### src/rtl/alu_pkg.sv
`default_nettype none
// ============================================================================
// Module      : alu_pkg
// Description : Opcode, FSM-state and register-number definitions shared by
//               the alu_exec execute stage.
// Revision    : 1.0 - initial release
// ============================================================================
package alu_pkg;

    localparam int REGNUM_W = 3;

    localparam logic [2:0] OP_ADD = 3'b000;
    localparam logic [2:0] OP_SUB = 3'b001;
    localparam logic [2:0] OP_AND = 3'b010;
    localparam logic [2:0] OP_OR  = 3'b011;
    localparam logic [2:0] OP_XOR = 3'b100;
    localparam logic [2:0] OP_SHL = 3'b101;
    localparam logic [2:0] OP_SHR = 3'b110;
    localparam logic [2:0] OP_MUL = 3'b111;

    typedef enum logic [0:0] {
        ST_IDLE = 1'b0,
        ST_MUL  = 1'b1
    } state_t;

endpackage : alu_pkg
`default_nettype wire

### src/rtl/mul_shift_add.sv
`default_nettype none
// ============================================================================
// Module      : mul_shift_add
// Description : Iterative WIDTH x WIDTH unsigned shift-add multiplier, one
//               partial product per step, sequenced by the parent FSM.
// Revision    : 1.0 - initial release
// ============================================================================
module mul_shift_add #(
    parameter int WIDTH = 8
) (
    input  logic                 clk,
    input  logic                 rst_n,
    input  logic                 load,
    input  logic [WIDTH-1:0]     a,
    input  logic [WIDTH-1:0]     b,
    input  logic                 step,
    output logic [2*WIDTH-1:0]   product,
    output logic                 last
);

    localparam int CW = $clog2(WIDTH);

    logic [WIDTH-1:0]   mcand_q, mcand_d;
    logic [2*WIDTH-1:0] prod_q, prod_d;
    logic [CW-1:0]      cnt_q, cnt_d;
    logic [WIDTH:0]     sum;
    logic [2*WIDTH-1:0] step_prod;

    // Upper half accumulates, lower half holds the not-yet-consumed multiplier bits.
    always_comb begin
        sum       = {1'b0, prod_q[2*WIDTH-1:WIDTH]} + (prod_q[0] ? {1'b0, mcand_q} : '0);
        step_prod = {sum, prod_q[WIDTH-1:1]};
        mcand_d   = mcand_q;
        prod_d    = prod_q;
        cnt_d     = cnt_q;
        if (load) begin
            mcand_d = a;
            prod_d  = {{WIDTH{1'b0}}, b};
            cnt_d   = '0;
        end else if (step) begin
            prod_d  = step_prod;
            cnt_d   = cnt_q + 1'b1;
        end
    end

    // product is the post-step value so the parent can register it on the final step edge.
    assign product = step_prod;
    assign last    = (cnt_q == CW'(WIDTH - 1));

    always_ff @(posedge clk or negedge rst_n) begin
        if (!rst_n) begin
            mcand_q <= '0;
            prod_q  <= '0;
            cnt_q   <= '0;
        end else begin
            mcand_q <= mcand_d;
            prod_q  <= prod_d;
            cnt_q   <= cnt_d;
        end
    end

endmodule : mul_shift_add
`default_nettype wire

### src/rtl/alu_exec.sv
`default_nettype none
// ============================================================================
// Module      : alu_exec
// Description : 8-bit execute stage: single-cycle ALU ops plus an iterative
//               MUL, driving the register-file write port.
// Revision    : 1.0 - initial release
// ============================================================================
module alu_exec
    import alu_pkg::*;
#(
    parameter int WIDTH = 8
) (
    input  logic                 clk,
    input  logic                 rst_n,
    input  logic                 start,
    input  logic [2:0]           op,
    input  logic [WIDTH-1:0]     a_in,
    input  logic [WIDTH-1:0]     b_in,
    input  logic [REGNUM_W-1:0]  dest_in,
    output logic                 busy,
    output logic [WIDTH-1:0]     result_out,
    output logic [WIDTH-1:0]     mul_high_out,
    output logic [REGNUM_W-1:0]  dest_out,
    output logic                 write_en,
    output logic                 zero_flag,
    output logic                 carry_flag
);

    state_t              state_q, state_d;
    logic [WIDTH-1:0]    result_q, result_d;
    logic [WIDTH-1:0]    mul_high_q, mul_high_d;
    logic [REGNUM_W-1:0] dest_q, dest_d;
    logic [REGNUM_W-1:0] mul_dest_q, mul_dest_d;
    logic                write_en_q, write_en_d;
    logic                zero_q, zero_d;
    logic                carry_q, carry_d;

    logic [WIDTH-1:0]    alu_res;
    logic                alu_carry;
    logic                mul_load, mul_step, mul_last;
    logic [2*WIDTH-1:0]  mul_product;

    mul_shift_add #(
        .WIDTH (WIDTH)
    ) u_mul (
        .clk     (clk),
        .rst_n   (rst_n),
        .load    (mul_load),
        .a       (a_in),
        .b       (b_in),
        .step    (mul_step),
        .product (mul_product),
        .last    (mul_last)
    );

    always_comb begin
        alu_res   = '0;
        alu_carry = 1'b0;
        case (op)
            OP_ADD: {alu_carry, alu_res} = {1'b0, a_in} + {1'b0, b_in};
            OP_SUB: begin
                alu_res   = a_in - b_in;
                alu_carry = (a_in < b_in);
            end
            OP_AND: alu_res = a_in & b_in;
            OP_OR:  alu_res = a_in | b_in;
            OP_XOR: alu_res = a_in ^ b_in;
            OP_SHL: begin
                alu_res   = {a_in[WIDTH-2:0], 1'b0};
                alu_carry = a_in[WIDTH-1];
            end
            OP_SHR: begin
                alu_res   = {1'b0, a_in[WIDTH-1:1]};
                alu_carry = a_in[0];
            end
            default: ;
        endcase
    end

    always_comb begin
        state_d    = state_q;
        result_d   = result_q;
        mul_high_d = mul_high_q;
        dest_d     = dest_q;
        mul_dest_d = mul_dest_q;
        zero_d     = zero_q;
        carry_d    = carry_q;
        write_en_d = 1'b0;
        mul_load   = 1'b0;
        mul_step   = 1'b0;
        case (state_q)
            ST_IDLE: begin
                if (start) begin
                    if (op == OP_MUL) begin
                        mul_load   = 1'b1;
                        mul_dest_d = dest_in;
                        state_d    = ST_MUL;
                    end else begin
                        result_d   = alu_res;
                        zero_d     = (alu_res == '0);
                        carry_d    = alu_carry;
                        dest_d     = dest_in;
                        write_en_d = 1'b1;
                    end
                end
            end
            ST_MUL: begin
                // start is deliberately ignored here; there is no issue queue.
                mul_step = 1'b1;
                if (mul_last) begin
                    result_d   = mul_product[WIDTH-1:0];
                    mul_high_d = mul_product[2*WIDTH-1:WIDTH];
                    zero_d     = (mul_product == '0);
                    carry_d    = (mul_product[2*WIDTH-1:WIDTH] != '0);
                    dest_d     = mul_dest_q;
                    write_en_d = 1'b1;
                    state_d    = ST_IDLE;
                end
            end
            default: state_d = ST_IDLE;
        endcase
    end

    always_ff @(posedge clk or negedge rst_n) begin
        if (!rst_n) begin
            state_q    <= ST_IDLE;
            result_q   <= '0;
            mul_high_q <= '0;
            dest_q     <= '0;
            mul_dest_q <= '0;
            write_en_q <= 1'b0;
            zero_q     <= 1'b0;
            carry_q    <= 1'b0;
        end else begin
            state_q    <= state_d;
            result_q   <= result_d;
            mul_high_q <= mul_high_d;
            dest_q     <= dest_d;
            mul_dest_q <= mul_dest_d;
            write_en_q <= write_en_d;
            zero_q     <= zero_d;
            carry_q    <= carry_d;
        end
    end

    assign busy         = (state_q == ST_MUL);
    assign result_out   = result_q;
    assign mul_high_out = mul_high_q;
    assign dest_out     = dest_q;
    assign write_en     = write_en_q;
    assign zero_flag    = zero_q;
    assign carry_flag   = carry_q;

endmodule : alu_exec
`default_nettype wire
### config.mk
export PLATFORM = ihp-sg13g2
export DESIGN_NAME = alu_exec
export DESIGN_NICKNAME = d
export VERILOG_FILES = /design/src/rtl/alu_pkg.sv /design/src/rtl/mul_shift_add.sv /design/src/rtl/alu_exec.sv
export SDC_FILE = /design/constraint.sdc
export NUM_CORES = 1
export LEC_CHECK = 0
export BUFFER_PORTS_ARGS = -buffer_cell sg13g2_buf_2
export CELL_PAD_IN_SITES_DETAIL_PLACEMENT = 1
export CELL_PAD_IN_SITES_GLOBAL_PLACEMENT = 1
export CORE_ASPECT_RATIO = 1.4
export CORE_MARGIN = 24
export CORE_UTILIZATION = 25
export CTS_BUF_LIST = sg13g2_buf_4
export DETAILED_ROUTE_END_ITERATION = 10
export PLACE_DENSITY_LB_ADDON = 0.1
export REMOVE_ABC_BUFFERS = 1
export SKIP_CTS_REPAIR_TIMING = 1
export SLEW_MARGIN = 5
export SYNTH_ARGS = -nofsm -noshare
export SYNTH_HDL_FRONTEND = slang
export SYNTH_SLANG_ARGS = --single-unit
### constraint.sdc
create_clock -name clk -period 2.1 [get_ports clk]
set_input_delay 0.315 -clock clk [delete_from_list [all_inputs] [get_ports clk]]
set_output_delay 0.315 -clock clk [all_outputs]
set_load 0.02 [all_outputs]
# Word level (Yosys, flattened, before mapping)
# Cells that the tools add are included.
[totals]
output_inout_bits = 23
elab_cells = 72
input_bits = 25
regBits = 53
[op_classes]
add_sub_neg = 4
n_reduce_logical = 8
n_mux = 33
eq_ne = 11
n_bitwise = 4
magnitude_cmp = 1
[ops]
columns = ["cell", "n"]
rows = [
  ["$pmux 8 s7", 1],
  ["$mux 16", 2],
  ["$mux 8", 4],
  ["$logic_not 16->1", 1],
  ["$pmux 8 s2", 1],
  ["$eq 3x3->1 const B", 5],
  ["$mux 3", 5],
  ["$mux 1", 14],
  ["$add 8x8->9", 1],
  ["$add 8x9->9", 1],
  ["$and 8x8->8", 1],
  ["$logic_not 8->1", 1],
  ["$lt 8x8->1", 1],
  ["$or 8x8->8", 1],
  ["$pmux 1 s2", 4],
  ["$reduce_bool 8->1", 1],
  ["$sub 8x8->8", 1],
  ["$xor 8x8->8", 1],
  ["$eq 3x2->1 const B", 2],
  ["$pmux 3 s2", 1],
  ["$reduce_and 3->1", 2],
  ["$ne 2x2->1 const B", 2],
  ["$pmux 1 s4", 1],
  ["$add 3x1->3 const B", 1],
  ["other kinds (6)", 6],
]

# Longest topological paths before layout
# Gate-level depths: netlist (run 1).
[depth]
depth_word = 6
ltp_mapped = 11

# Modules after synthesis
# A second synthesis (run 1) with hierarchy kept.
[hier_totals]
cells_unflattened = 515
hier_area_um2 = 7335.2
[modules_own_cells]
columns = ["module", "seq_area_each_um2", "n_inst", "cells_each", "area_per_inst_um2"]
rows = [
  ["alu_exec", 1273.7, 1, 305, 4227.2],
  ["mul_shift_add", 1322.7, 1, 210, 3108.0],
]

# Worst setup path after synthesis (run 1)
# Ideal clock, no wire load.
[synth_timing]
path_kind = "input-to-reg"
startpoint = "in a_in[1]"
endpoint = "reg zero_q, in the netlist zero_flag"
setup_slack_ps = 404
path_buffers = 2
cell_stages = 10
arrival_ps = 1579
setup_time_ps = 117
t_required_ps = 1983
path_cell_list = "buf_8 > nand3_1 > a221oi_1 > o21ai_1 > buf_4 > a221oi_1 > or4_1 > nand4_1 > nor4_2 > a21o_1"
[synth_between]
elab_chain_len = 6
[synth_lines]
columns = ["element", "line_no", "rtl"]
rows = [
  ["start, declared", "alu_exec.sv:17", "input logic [WIDTH-1:0] a_in,"],
  ["$sub 8x8->8, or another cell as far along", "alu_exec.sv:62", "alu_res = a_in - b_in;"],
  ["$pmux 8 s7 (*)", "alu_exec.sv:59", "case (op)"],
  ["$logic_not 8->1 (*)", "alu_exec.sv:100", "zero_d = (alu_res == '0);"],
  ["$mux 1 (*)", "alu_exec.sv:94", "if (op == OP_MUL) begin"],
  ["$mux 1 (*)", "alu_exec.sv:93", "if (start) begin"],
  ["$pmux 1 s2 (*)", "alu_exec.sv:91", "case (state_q)"],
  ["end signal, assigned", "alu_exec.sv:141", "zero_q <= zero_d;"],
  ["end, declared", "alu_exec.sv:35", "logic zero_q, zero_d;"],
]
# Mark *: on every way between the ends. The rest lies on a longest branch, timed or not. The select of a mux whose other input is x is not followed.
# A chain may end at the register's enable or synchronous reset.

# Worst setup path after layout (run 1)
[layout_timing]
startpoint = "reg u_mul.prod_q[8]"
endpoint = "reg u_mul.prod_q[13]"
[layout_between]
elab_chain_len = 3
[layout_lines]
columns = ["element", "line_no", "rtl"]
rows = [
  ["start, declared", "mul_shift_add.sv:24", "logic [2*WIDTH-1:0] prod_q, prod_d;"],
  ["start signal, assigned", "mul_shift_add.sv:57", "prod_q <= prod_d;"],
  ["$add 8x9->9", "mul_shift_add.sv:31", "sum = {1'b0, prod_q[2*WIDTH-1:WIDTH]} + (prod_q[0] ? {1'b0, mcand_q} : '0);"],
  ["$mux 16", "mul_shift_add.sv:40", "end else if (step) begin"],
  ["$mux 16", "mul_shift_add.sv:36", "if (load) begin"],
]
# Every way passes these cells. The select of a mux whose other input is x is not followed.

==> results of run 1 <==
[layer usage]
metal | vias up | part of all wire [%]
Metal3 | 86 | 37
Metal1 | 2216 | -
Metal4 | 2 | 1.9
Metal2 | 1998 | 61
Metal5 | - | 0.066
[kinds of logic (layout without fill, tap and decap cells)]
logic type | count (synthesis) | count (layout)
compound gates | 153 | 153
xor+xnor | 26 | 26
buf+inv | 73 | 149
flops | 53 | 53
mux | 13 | 13
simple gates | 259 | 259
[report_power, final]
group	total (mW)	switching [mW]	internal, mW
clock network	0.398	0.234	0.163
logic	1.43	0.863	0.563
registers	2.15	0.216	1.93
[sequential cells by signal, indices dropped and copies added, names as in the netlist]
signal / count
u_mul.prod_q: 16
mul_high_out: 8
u_mul.cnt_q: 3
u_mul.mcand_q: 8
mul_dest_q: 3
write_en: 1
busy: 1
dest_out: 3
result_out: 8
zero_flag: 1
carry_flag: 1
[per-stage QoR]
| step | std cells | area (sq um) | hold WS [ns] | utilization (%) |
|---|---|---|---|---|
| 2_1_floorplan | 524 | 7140 | 0.275 | - |
| 6_report | 653 | 8240 | 0.267 | 27.4 |
| 5_1_grt | 653 | 8240 | 0.229 | 27.4 |
| 3_5_place_dp | 641 | 8090 | 0.279 | 26.9 |
| 4_1_cts | 653 | 8240 | 0.248 | 27.4 |
| 3_3_place_gp | 641 | 8090 | 0.271 | 26.9 |
[layout make-up]
type	count	area, sq um	share of cell area (%)
clock inverters	3	16.3	0.198
repair buffers	117	951	11.5
clock buffers	9	131	1.59
inverters	20	109	1.32
multi-input cells	451	4440	53.8
flip-flops and latches	53	2600	31.5
[synthesized netlist by cell type, drive strengths merged]
master,n
nand2,79
o21ai,70
buf,53
dfrbpq,53
a21oi,42
nor2,34
nand3,28
nand2b,24
inv,20
nor3,19
a221oi,18
nor2b,15
xor2,14
a22oi,13
and2,13
mux2,13
xnor2,12
nor4,11
a21o,10
nand4,10
nand3b,7
or2,6
and3,5
or3,4
and4,2
or4,2
[worst max path at each step]
stage                                            from                            to  slack, ns  depth (start not counted)
after floorplan                        busy$_DFF_PN0_         zero_flag$_DFFE_PN0P_       0.27                          7
after global placement                        b_in[2]         zero_flag$_DFFE_PN0P_       0.15                         10
after detailed placement                      b_in[2]         zero_flag$_DFFE_PN0P_       0.11                         10
after CTS                 u_mul.prod_q[8]$_DFFE_PN0P_   mul_high_out[6]$_DFFE_PN0P_       0.37                          8
after global routing                          b_in[2]         zero_flag$_DFFE_PN0P_       0.20                         10
final                     u_mul.prod_q[8]$_DFFE_PN0P_  u_mul.prod_q[13]$_DFFE_PN0P_       0.34                          8
==> results by group, run 1 <==
Finish
  • Commonest non-fill, non-tap cell in the layout: nand2_1
  • Filler instances: approximately 2.3k
  • Share of layout cells above drive strength 1: 9.80%
  • Commonest cells after routing, fill and taps aside: 78 x nand2_1, 70 x o21ai_1, 64 x buf_1, 53 x dfrbpq_1, 52 x buf_2
  • Layout net count: 677
  • Area growth, synth to finish: 7.96%
  • N_diodes: 0

Floorplan
  • Initial Utilization: roughly a quarter
  • Core area: around 30000 sq um
  • # rows: 54
  • Die Width: around 200 um
  • Die H: ~250 um
  • TAP cells: 0
  • Ports: 48
  • DIE AREA: 49800 sq um

Critical path
  • CP Buf/Inv Count: 0
  • R2R Setup Slk: about 0.34 ns
  • Top delay family on crit path: compound AO/OA/AOI/OAI gates
  • RR Startpoint: u_mul.prod_q[8]$_DFFE_PN0P_
  • Critical path data arrival time: about 1.9 ns
  • Most used cell along the critical path: nor3_1
  • R2r endpoint: u_mul.prod_q[13]$_DFFE_PN0P_
  • Worst setup EP type: flip-flop
  • Crit Path Class: reg2reg
  • Crit-path cells: a21o_1 > a221oi_1 > nor3_1 > nor3_1 > a21oi_1 > xnor2_1 > mux2_1 > nand3_1
  • R2R depth: 8
  • Critical Path Fanout Max: 5
  • CP max stage delay: ~0.30 ns
  • WP data required: 2.23 ns
  • Startpoint Class: flip-flop
  • Critical path's slowest cell: a221oi_1

Placed design
  • Port-buffer cells: between 40 and 50
  • Gpl congestion: between 0.4 and 0.5
  • DPL Wire Length: 17700 um
  • Setup WS pre-CTS: between 0.1 and 0.15 ns

Clock network
  • CTS sink count: 53
  • Clock buffer count from CTS: 9
  • Reg clk slew, reported paths: 0.05 ns
  • H-tree depth: 3
  • Worst-skew pair later-pin latency: between 0.2 and 0.3 ns
  • CTS root buffer: buf_4
  • CTS tree: done
  • Clock tree buffer depth: 2

Drt
  • Wire length on Metal2: between 10000 and 15000 um
  • Initial DRC Count: 273
  • DR WL Metal4: around 400 um
  • DR WL/cell: 32.5 um
  • DR WL Metal3: 7860 um
  • ANT nets after route: 0
  • WL final: about 21000 um
  • Vias per cell: approximately 6.6
  • DRC: 0
  • First-pass DRT Iterations: 4
  • DR vias: roughly 4.3k

Timing
  • Unrepaired setup endpoints after global routing: no
  • Peak Freq: between 500 and 600 MHz
  • Setup TNS: 0 ns
  • Pins over their fanout limit: 0
  • Min Clock Period, post-route: around 1.8 ns
  • Worst setup margin: 0.343 ns
  • Tcrit/Tclk final: 83.7%
  • Slew @ Worst Pin: between 0.4 and 0.5 ns
  • Fin. Hold Viols: 0
  • Max transition margin: between 80 and 90%
  • Final setup fails: 0
  • Slew Viols, Final: 0
  • Fin Clk Skew: between 0.005 and 0.006 ns

GRT
  • Metal2 usage: around 16%
  • Global-route track usage on Metal4: 0%
  • Metal3 Resource Use GR: 7.50%
  • Largest net degree at the start of global routing: 9
  • Initial antenna violation count: 0
  • GRT Max-Usage Layer: Metal2
  • Overall global routing resource usage: 5.68%
  • First-pass GRT wire length: about 32000 um
  • Vias in the first global route: roughly 4.4k
  • Gr ovfl total: 0

Yosys
  • Synth warn: 1
  • Sequential element share of the synthesized area: 34.0%
  • Distinct cells, synth: 32
  • Mean cell area of the mapped netlist: 13.2 sq um
  • Complex-gate fraction of the synthesized area: 20.3%
  • Simple-Gate Fraction of Synth Area: roughly 30%
  • Area contributors post-synth: dfrbpq_1 34%, o21ai_1 8.3%, nand2_1 7.4%
  • Flops & latches, synth: 53
  • Mux share of post-synthesis cell area: just over 3%
  • Top-area cell type share of the netlist area: between 30% and 40%
  • Cell taking the most area after synthesis: dfrbpq_1
  • Post-synthesis xor/xnor area fraction: under 10%
  • Post-Syn Area: approximately 7600 sq um
  • Syn Inst Count: 577
  • Largest family of logic cells by synthesized area: simple AND/OR/NAND/NOR gates

Power and ir drop
  • PD cells: 482 nW/um^2
  • Leak Pwr: 1330 nW
  • Max VDD drop: 6.77 mV
  • Total power: approximately 4 mW

Min path
  • Hold EP: mul_dest_q[2]$_DFFE_PN0P_
  • Hold Crit Class: in2reg
  • Worst Hold Depth: 2
  • Hold wc startpoint: dest_in[2]

Outcome
  • Status: complete, no violations

Run
  • Max Cap Viol: 0
Power figures use the tool's default switching activity.
==> run 2: changes to the inputs <==
--- a/config.mk
+++ b/config.mk
@@ -5,6 +5,7 @@
 export SDC_FILE = /design/constraint.sdc
 export NUM_CORES = 1
 export LEC_CHECK = 0
+export ABC_AREA = 1
 export BUFFER_PORTS_ARGS = -buffer_cell sg13g2_buf_2
 export CELL_PAD_IN_SITES_DETAIL_PLACEMENT = 1
 export CELL_PAD_IN_SITES_GLOBAL_PLACEMENT = 1
==> constraint.sdc (replaced) <==
create_clock -name clk -period 1.5 [get_ports clk]
set_input_delay 0.225 -clock clk [delete_from_list [all_inputs] [get_ports clk]]
set_output_delay 0.225 -clock clk [all_outputs]
set_load 0.02 [all_outputs]
==> results by group, run 2 <==
Finish
  • N_diodes: 0 (unchanged)
  • Share of layout cells above drive strength 1: 18.0% (+8.2 points)
  • Filler instances: 1871 (-19%)
  • Commonest non-fill, non-tap cell in the layout: buf_1
  • Commonest cells after routing, fill and taps aside: 107 x buf_1, 71 x nand2_1, 62 x buf_2, 55 x inv_1, 52 x dfrbpq_1
  • Layout net count: 647 (-4.4%)
  • Area growth, synth to finish: 21.9%
  • Finished Layout Cells: 623 (-4.6%)
  • Largest Register: u_mul.prod_q
  • Max reg flops: 16 (unchanged)
  • Finished Cell Area: 7540 sq um (-8.5%)

Placed design
  • Placed insts: 603 (-5.9%)
  • Placed Area: 7290 sq um (-9.9%)
  • Gpl congestion: 0.485 (-0.33%)
  • Port-buffer cells: 47 (unchanged)
  • DPL Wire Length: 13700 um (-22%)

Outcome
  • Violated checks: negative setup slack
  • Status: finished with violations

Yosys
  • Mean cell area of the mapped netlist: 13.5 sq um (+1.8%)
  • Distinct cells, synth: 31 (-3.1%)
  • Area contributors post-synth: dfrbpq_1 42%, nand2_1 8.6%, o21ai_1 7.0%
  • Synth warn: 1 (unchanged)
  • Post-Syn Area: 6180 sq um (-19%)
  • Cell taking the most area after synthesis: dfrbpq_1
  • Sequential element share of the synthesized area: 42.0% (+8.0 points)
  • Flops & latches, synth: 53 (unchanged)
  • Top cells by count, synth: 73 x nand2_1, 53 x dfrbpq_1, 53 x inv_1, 48 x o21ai_1, 35 x nor2_1
  • Syn Inst Count: 459 (-20%)
  • Most used flip-flop cell after synthesis: dfrbpq_1
  • Cell with the most instances after synthesis: nand2_1
  • Top-area cell type share of the netlist area: 42.0% (+8.0 points)

Drt
  • DR WL/cell: 26.4 um (-19%)
  • Initial DRC Count: 167 (-39%)
  • WL final: 16500 um (-22%)
  • DRC: 0 (unchanged)
  • Vias per cell: 5.66 (-14%)
  • ANT nets after route: 0 (unchanged)
  • DR vias: 3524 (-18%)
  • First-pass DRT Iterations: 4 (unchanged)

Floorplan
  • # rows: 48 (-11%)
  • Initial Utilization: 25.7% (+0.34 points)
  • TAP cells: 0 (unchanged)
  • Core area: 24000 sq um (-20%)
  • Die Width: 181 um (-7.6%)
  • DIE AREA: 42300 sq um (-15%)
  • Die H: 234 um (-8.1%)
  • Ports: 48 (unchanged)

Timing
  • Fin Clk Skew: 0.00506 ns (-0.000164 ns)
  • Slew @ Worst Pin: 0.397 ns (-0.0270 ns)
  • Max transition margin: 84.2% (+1.1 points)
  • Worst setup margin: -0.107 ns (-0.450 ns)
  • Pins over their fanout limit: 0 (unchanged)
  • Slew Viols, Final: 0 (unchanged)
  • Final setup fails: 8 (+8)
  • Setup TNS: -0.510 ns (-0.510 ns)
  • Fin. Hold Viols: 0 (unchanged)
  • Tcrit/Tclk final: 107% (+23 points)
  • Peak Freq: 622 MHz (+9.3%)
  • Min Clock Period, post-route: 1.61 ns (-0.150 ns)
  • Unrepaired setup endpoints after global routing: yes

Critical path
  • R2R depth: 19 (+11)
  • Crit Path Class: reg2reg
  • Crit-path cells: nand2_2 > nor2_2 > inv_2 > o21ai_1 > inv_1 > o21ai_1 > buf_1 > nand2_2 > nand2_2 > buf_2 > nand2_2 > nand2_2 > nand2b_2 > a21o_1 > nand2_2 > nand2_2 > buf_1 > nand2_1 > o21ai_1
  • Critical Path Fanout Max: 4 (-1)
  • Worst setup EP type: flip-flop
  • Critical path's slowest cell: dfrbpq_2
  • RR Startpoint: u_mul.prod_q[0]$_DFFE_PN0P_
  • Most used cell along the critical path: nand2_2
  • CP max stage delay: 0.21 ns (-0.09 ns)
  • R2R Setup Slk: -0.11 ns (-0.45 ns)
  • R2r endpoint: u_mul.prod_q[14]$_DFFE_PN0P_
  • WP data required: 1.63 ns (-0.60 ns)
  • Startpoint Class: flip-flop
  • Critical path data arrival time: 1.73 ns (-0.16 ns)

Clock network
  • CTS root buffer: buf_4
  • CTS tree: done
  • CTS sink count: 53 (unchanged)
  • H-tree depth: 3 (unchanged)
  • Clock buffer count from CTS: 9 (unchanged)
  • Worst-skew pair later-pin latency: 0.24 ns (about the same)
  • Clock tree buffer depth: 2 (unchanged)
  • Reg clk slew, reported paths: 0.05 ns (about the same)

Power and ir drop
  • Max VDD drop: 8.69 mV (+28%)
  • Leak Pwr: 998 nW (-25%)
  • PD cells: 709 nW/um^2 (+47%)

GRT
  • Largest net degree at the start of global routing: 9 (unchanged)
  • Overall global routing resource usage: 5.32% (-0.36 points)
  • Vias in the first global route: 3739 (-15%)
  • Initial antenna violation count: 0 (unchanged)
  • First-pass GRT wire length: 25500 um (-20%)
  • Gr ovfl total: 0 (unchanged)

Min path
  • Hold EP: mul_dest_q[1]$_DFFE_PN0P_
  • Hold wc startpoint: dest_in[1]
  • Hold Crit Class: in2reg
  • Worst Hold Depth: 3 (+1)

Run
  • Max Cap Viol: 0 (unchanged)
[run 2: cell count changes after synthesis, sizes merged, moves of 6 or more]
cell    previous run  this run
nor4              11         5
mux2              13         6
inv               20        57
buf               53        20
a21oi             42        25
nand2             79        93
xor2              14         5
and2              13         2
a221oi            18         3
nand2b            24        13
nand4             10         4
o21ai             70        48
or2                6         0
[run 2: where the power goes]
part / internal, mW / total (mW) / switching (mW)
clock: 0.228 / 0.547 / 0.319
sequential: 2.70 / 2.93 / 0.226
combinational: 0.774 / 1.87 / 1.09
[run 2: stage by stage]
step                setup slack, ns  hold slack [ns]  util [%]  power [mW]
global route                 -0.268            0.163      31.3        5.73
finish                       -0.107            0.182      31.3        5.35
CTS                          -0.168            0.161      30.9        5.40
global placement             -0.127            0.278      30.3        4.80
floorplan                    -0.301            0.268         -        3.93
detailed placement           -0.163            0.281      30.3        4.84
[run 2: worst max-delay path by stage]
stage / startpoint / to / slack [ns] / cells past startpoint
after detailed placement: op[1] / zero_flag$_DFFE_PN0P_ / -0.16 / 14
final: u_mul.prod_q[0]$_DFFE_PN0P_ / u_mul.prod_q[14]$_DFFE_PN0P_ / -0.11 / 19
after global placement: op[0] / zero_flag$_DFFE_PN0P_ / -0.13 / 15
after floorplan: busy$_DFF_PN0_ / u_mul.cnt_q[0]$_DFFE_PN0P_ / -0.30 / 6
after CTS: u_mul.prod_q[0]$_DFFE_PN0P_ / zero_flag$_DFFE_PN0P_ / -0.17 / 15
after global routing: u_mul.prod_q[0]$_DFFE_PN0P_ / zero_flag$_DFFE_PN0P_ / -0.27 / 15
[run 2: cell families (layout without fill, tap and decap cells)]
kind of cell	Yosys count	in the layout	synth area share, %
mux	6	6	1.76
compound gates	94	94	14.8
xor+xnor	12	12	2.82
flops	53	53	42.0
buf+inv	77	241	8.49
simple gates	217	217	30.1
[run 2: layout make-up]
class	instances	area (sq um)	area share, %
multi-input cells	329	3090	41.0
clock buffers	9	131	1.73
flip-flops and latches	53	2600	34.5
inverters	57	319	4.24
clock inverters	3	16.3	0.217
repair buffers	172	1380	18.3
[run 2: routing by layer]
layer | routed length (um) | vias up | track usage, %
Metal5 | 0 | - | 0
Metal4 | 70 | 0 | 0.0636
Metal1 | - | 1881 | -
Metal2 | 9790 | 1619 | 14.4
Metal3 | 6610 | 24 | 7.67
[run 2: worst max-delay path: cells and delay by family, from the launching register on]
family | cells | cell delay, ns
AOI/OAI and AO/OA | 4 | 0.44
DFF | 1 | 0.21
and+or+nand+nor | 10 | 0.51
buffers and inverters | 5 | 0.33
==> run 3: changes to the inputs <==
--- a/config.mk
+++ b/config.mk
@@ -16,6 +16,7 @@
 export DETAILED_ROUTE_END_ITERATION = 10
 export PLACE_DENSITY_LB_ADDON = 0.1
 export REMOVE_ABC_BUFFERS = 1
+export SETUP_SLACK_MARGIN = 0.15
 export SKIP_CTS_REPAIR_TIMING = 1
 export SLEW_MARGIN = 5
 export SYNTH_ARGS = -nofsm -noshare
==> results by group, run 3 (synthesized netlist as in run 2, its figures left out) <==
Outcome
  • Status: finished with violations
  • Violated checks: negative setup slack

Placed design
  • Placed Area: 7290 sq um (unchanged)
  • Port-buffer cells: 47 (unchanged)
  • Gpl congestion: 0.485 (unchanged)
  • DPL Wire Length: 13700 um (unchanged)

Floorplan
  • # rows: 48 (unchanged)
  • Die H: 234 um (unchanged)
  • DIE AREA: 42300 sq um (unchanged)
  • Initial Utilization: 25.7% (unchanged)
  • Die Width: 181 um (unchanged)
  • TAP cells: 0 (unchanged)
  • Ports: 48 (unchanged)
  • Core area: 24000 sq um (unchanged)

Critical path
  • CP Depth: 19 (unchanged)
  • WP data required: 1.63 ns (about the same)
  • R2r endpoint: u_mul.prod_q[14]$_DFFE_PN0P_
  • CP Buf/Inv Count: 5 (unchanged)
  • CP max stage delay: 0.21 ns (about the same)
  • Worst setup EP type: flip-flop
  • Crit-path cells: nand2_2 > nor2_2 > inv_2 > o21ai_1 > inv_1 > o21ai_1 > buf_1 > nand2_2 > nand2_2 > buf_2 > nand2_2 > nand2_2 > nand2b_2 > a21o_1 > nand2_2 > nand2_2 > buf_1 > nand2_2 > o21ai_1
  • R2R depth: 19 (unchanged)
  • Most used cell along the critical path: nand2_2
  • RR Startpoint: u_mul.prod_q[0]$_DFFE_PN0P_
  • Worst Setup EP: u_mul.prod_q[14]$_DFFE_PN0P_
  • Top delay family on crit path: simple AND/OR/NAND/NOR gates
  • Critical path's slowest cell: dfrbpq_2
  • Critical Path Fanout Max: 4 (unchanged)
  • Critical Path Start: u_mul.prod_q[0]$_DFFE_PN0P_
  • Startpoint Class: flip-flop
  • Critical path data arrival time: 1.73 ns (about the same)
  • Crit Path Class: reg2reg
  • R2R Setup Slk: -0.10 ns (about the same)

Timing
  • Pins over their fanout limit: 0 (unchanged)
  • Tcrit/Tclk final: 107% (-0.37 points)
  • Slew Viols, Final: 0 (unchanged)
  • Min Clock Period, post-route: 1.60 ns (-0.00554 ns)
  • Unrepaired setup endpoints after global routing: yes
  • Final setup fails: 8 (unchanged)
  • Fin Clk Skew: 0.00552 ns (+0.000456 ns)
  • Peak Freq: 624 MHz (+0.35%)
  • Worst setup margin: -0.102 ns (+0.00554 ns)
  • Fin. Hold Viols: 0 (unchanged)
  • Slew @ Worst Pin: 0.243 ns (-0.154 ns)
  • Max transition margin: 90.3% (+6.1 points)
  • Worst hold slack: 0.182 ns (+0.0000700 ns)

Drt
  • Vias per cell: 5.64 (-0.33%)
  • DR WL/cell: 26.3 um (-0.49%)
  • DR vias: 3535 (+0.31%)
  • Initial DRC Count: 147 (-12%)
  • First-pass DRT Iterations: 4 (unchanged)
  • WL final: 16500 um (+0.15%)
  • DRC: 0 (unchanged)
  • ANT nets after route: 0 (unchanged)

Clock network
  • Reg clk slew, reported paths: 0.05 ns (about the same)
  • CTS tree: done
  • CTS sink count: 53 (unchanged)
  • Clock tree buffer depth: 2 (unchanged)
  • H-tree depth: 3 (unchanged)
  • Worst-skew pair later-pin latency: 0.24 ns (about the same)
  • Clock buffer count from CTS: 9 (unchanged)
  • CTS root buffer: buf_4

Finish
  • Largest Register: u_mul.prod_q
  • Area growth, synth to finish: 25.8%
  • N_diodes: 0 (unchanged)
  • Commonest cells after routing, fill and taps aside: 106 x buf_1, 61 x nand2_1, 61 x buf_2, 55 x inv_1, 52 x dfrbpq_1
  • Max reg flops: 16 (unchanged)
  • Layout net count: 651 (+0.62%)
  • Share of layout cells above drive strength 1: 21.4% (+3.4 points)
  • Commonest non-fill, non-tap cell in the layout: buf_1
  • Finished Cell Area: 7780 sq um (+3.2%)

Min path
  • Hold Crit Class: in2reg
  • Worst Hold Depth: 3 (unchanged)
  • Hold wc startpoint: dest_in[1]

GRT
  • Gr ovfl total: 0 (unchanged)
  • Overall global routing resource usage: 5.32% (unchanged)
  • Largest net degree at the start of global routing: 9 (unchanged)
  • Vias in the first global route: 3739 (unchanged)
  • Initial antenna violation count: 0 (unchanged)
  • First-pass GRT wire length: 25500 um (unchanged)

Power and ir drop
  • PD cells: 695 nW/um^2 (-2.0%)
  • Total power: 5.41 mW (+1.1%)
  • Switching share of power: 30.6% (about the same)
  • Clock power share: 10.1% (about the same)
  • Internal power: 3.75 mW (+1.1%)
  • Reg power frac: 54.2% (-0.6 points)
  • Max VDD drop: 8.60 mV (-1.0%)
  • Leak Pwr: 989 nW (-0.90%)
  • Switching pwr: 1.66 mW (+1.1%)
  • Comb pwr share: 35.6% (+0.6 points)

Run
  • Max Cap Viol: 0 (unchanged)
-- run 3: how the worst min path moves through the flow --
stage	endpoint	slack, ns
final	mul_dest_q[1]$_DFFE_PN0P_	0.18
after global routing	mul_dest_q[1]$_DFFE_PN0P_	0.16
after CTS	mul_dest_q[1]$_DFFE_PN0P_	0.16
after detailed placement	mul_high_out[4]$_DFFE_PN0P_	0.28
after global placement	mul_high_out[4]$_DFFE_PN0P_	0.28
after floorplan	mul_dest_q[0]$_DFFE_PN0P_	0.27
-- run 3: area by class of cell --
type | instances | area (sq um)
clock buffer | 9 | 131
clock inverter | 3 | 16.3
fill | 1862 | 16300
inverter | 57 | 319
multi-input combinational | 329 | 3160
sequential | 53 | 2600
timing repair buffer | 176 | 1550
-- run 3: metrics by stage --
step           TNS, ns  utilization [%]  worst slack, ns  cells
3_5_place_dp     -1.17             30.3           -0.163    603
3_3_place_gp    -0.816             30.3           -0.127    603
4_1_cts         -0.903             30.9           -0.168    615
2_1_floorplan    -5.11                -           -0.301    439
5_1_grt          -2.02             32.4           -0.265    627
6_report        -0.500             32.4           -0.102    627
-- run 3: routing by layer --
layer,up-vias,global-route usage [%],routed length [um]
Metal2,1617,14.4,9800
Metal4,2,0.0636,98
Metal3,27,7.67,6580
Metal5,-,0,13
Metal1,1889,-,-
-- run 3: worst min-delay path, stage by stage --
cell,delay (ns)
buf_2,0.06
inv_1,0.04
o21ai_1,0.06
-- run 3: power by group through the flow --
stage / Clock, mW / Combinational [mW] / Sequential (mW)
floorplan: 0 / 0.829 / 3.10
global placement: 0 / 1.85 / 2.96
detailed placement: 0 / 1.88 / 2.96
CTS: 0.582 / 1.88 / 2.94
global route: 0.632 / 2.18 / 2.98
finish: 0.548 / 1.93 / 2.93
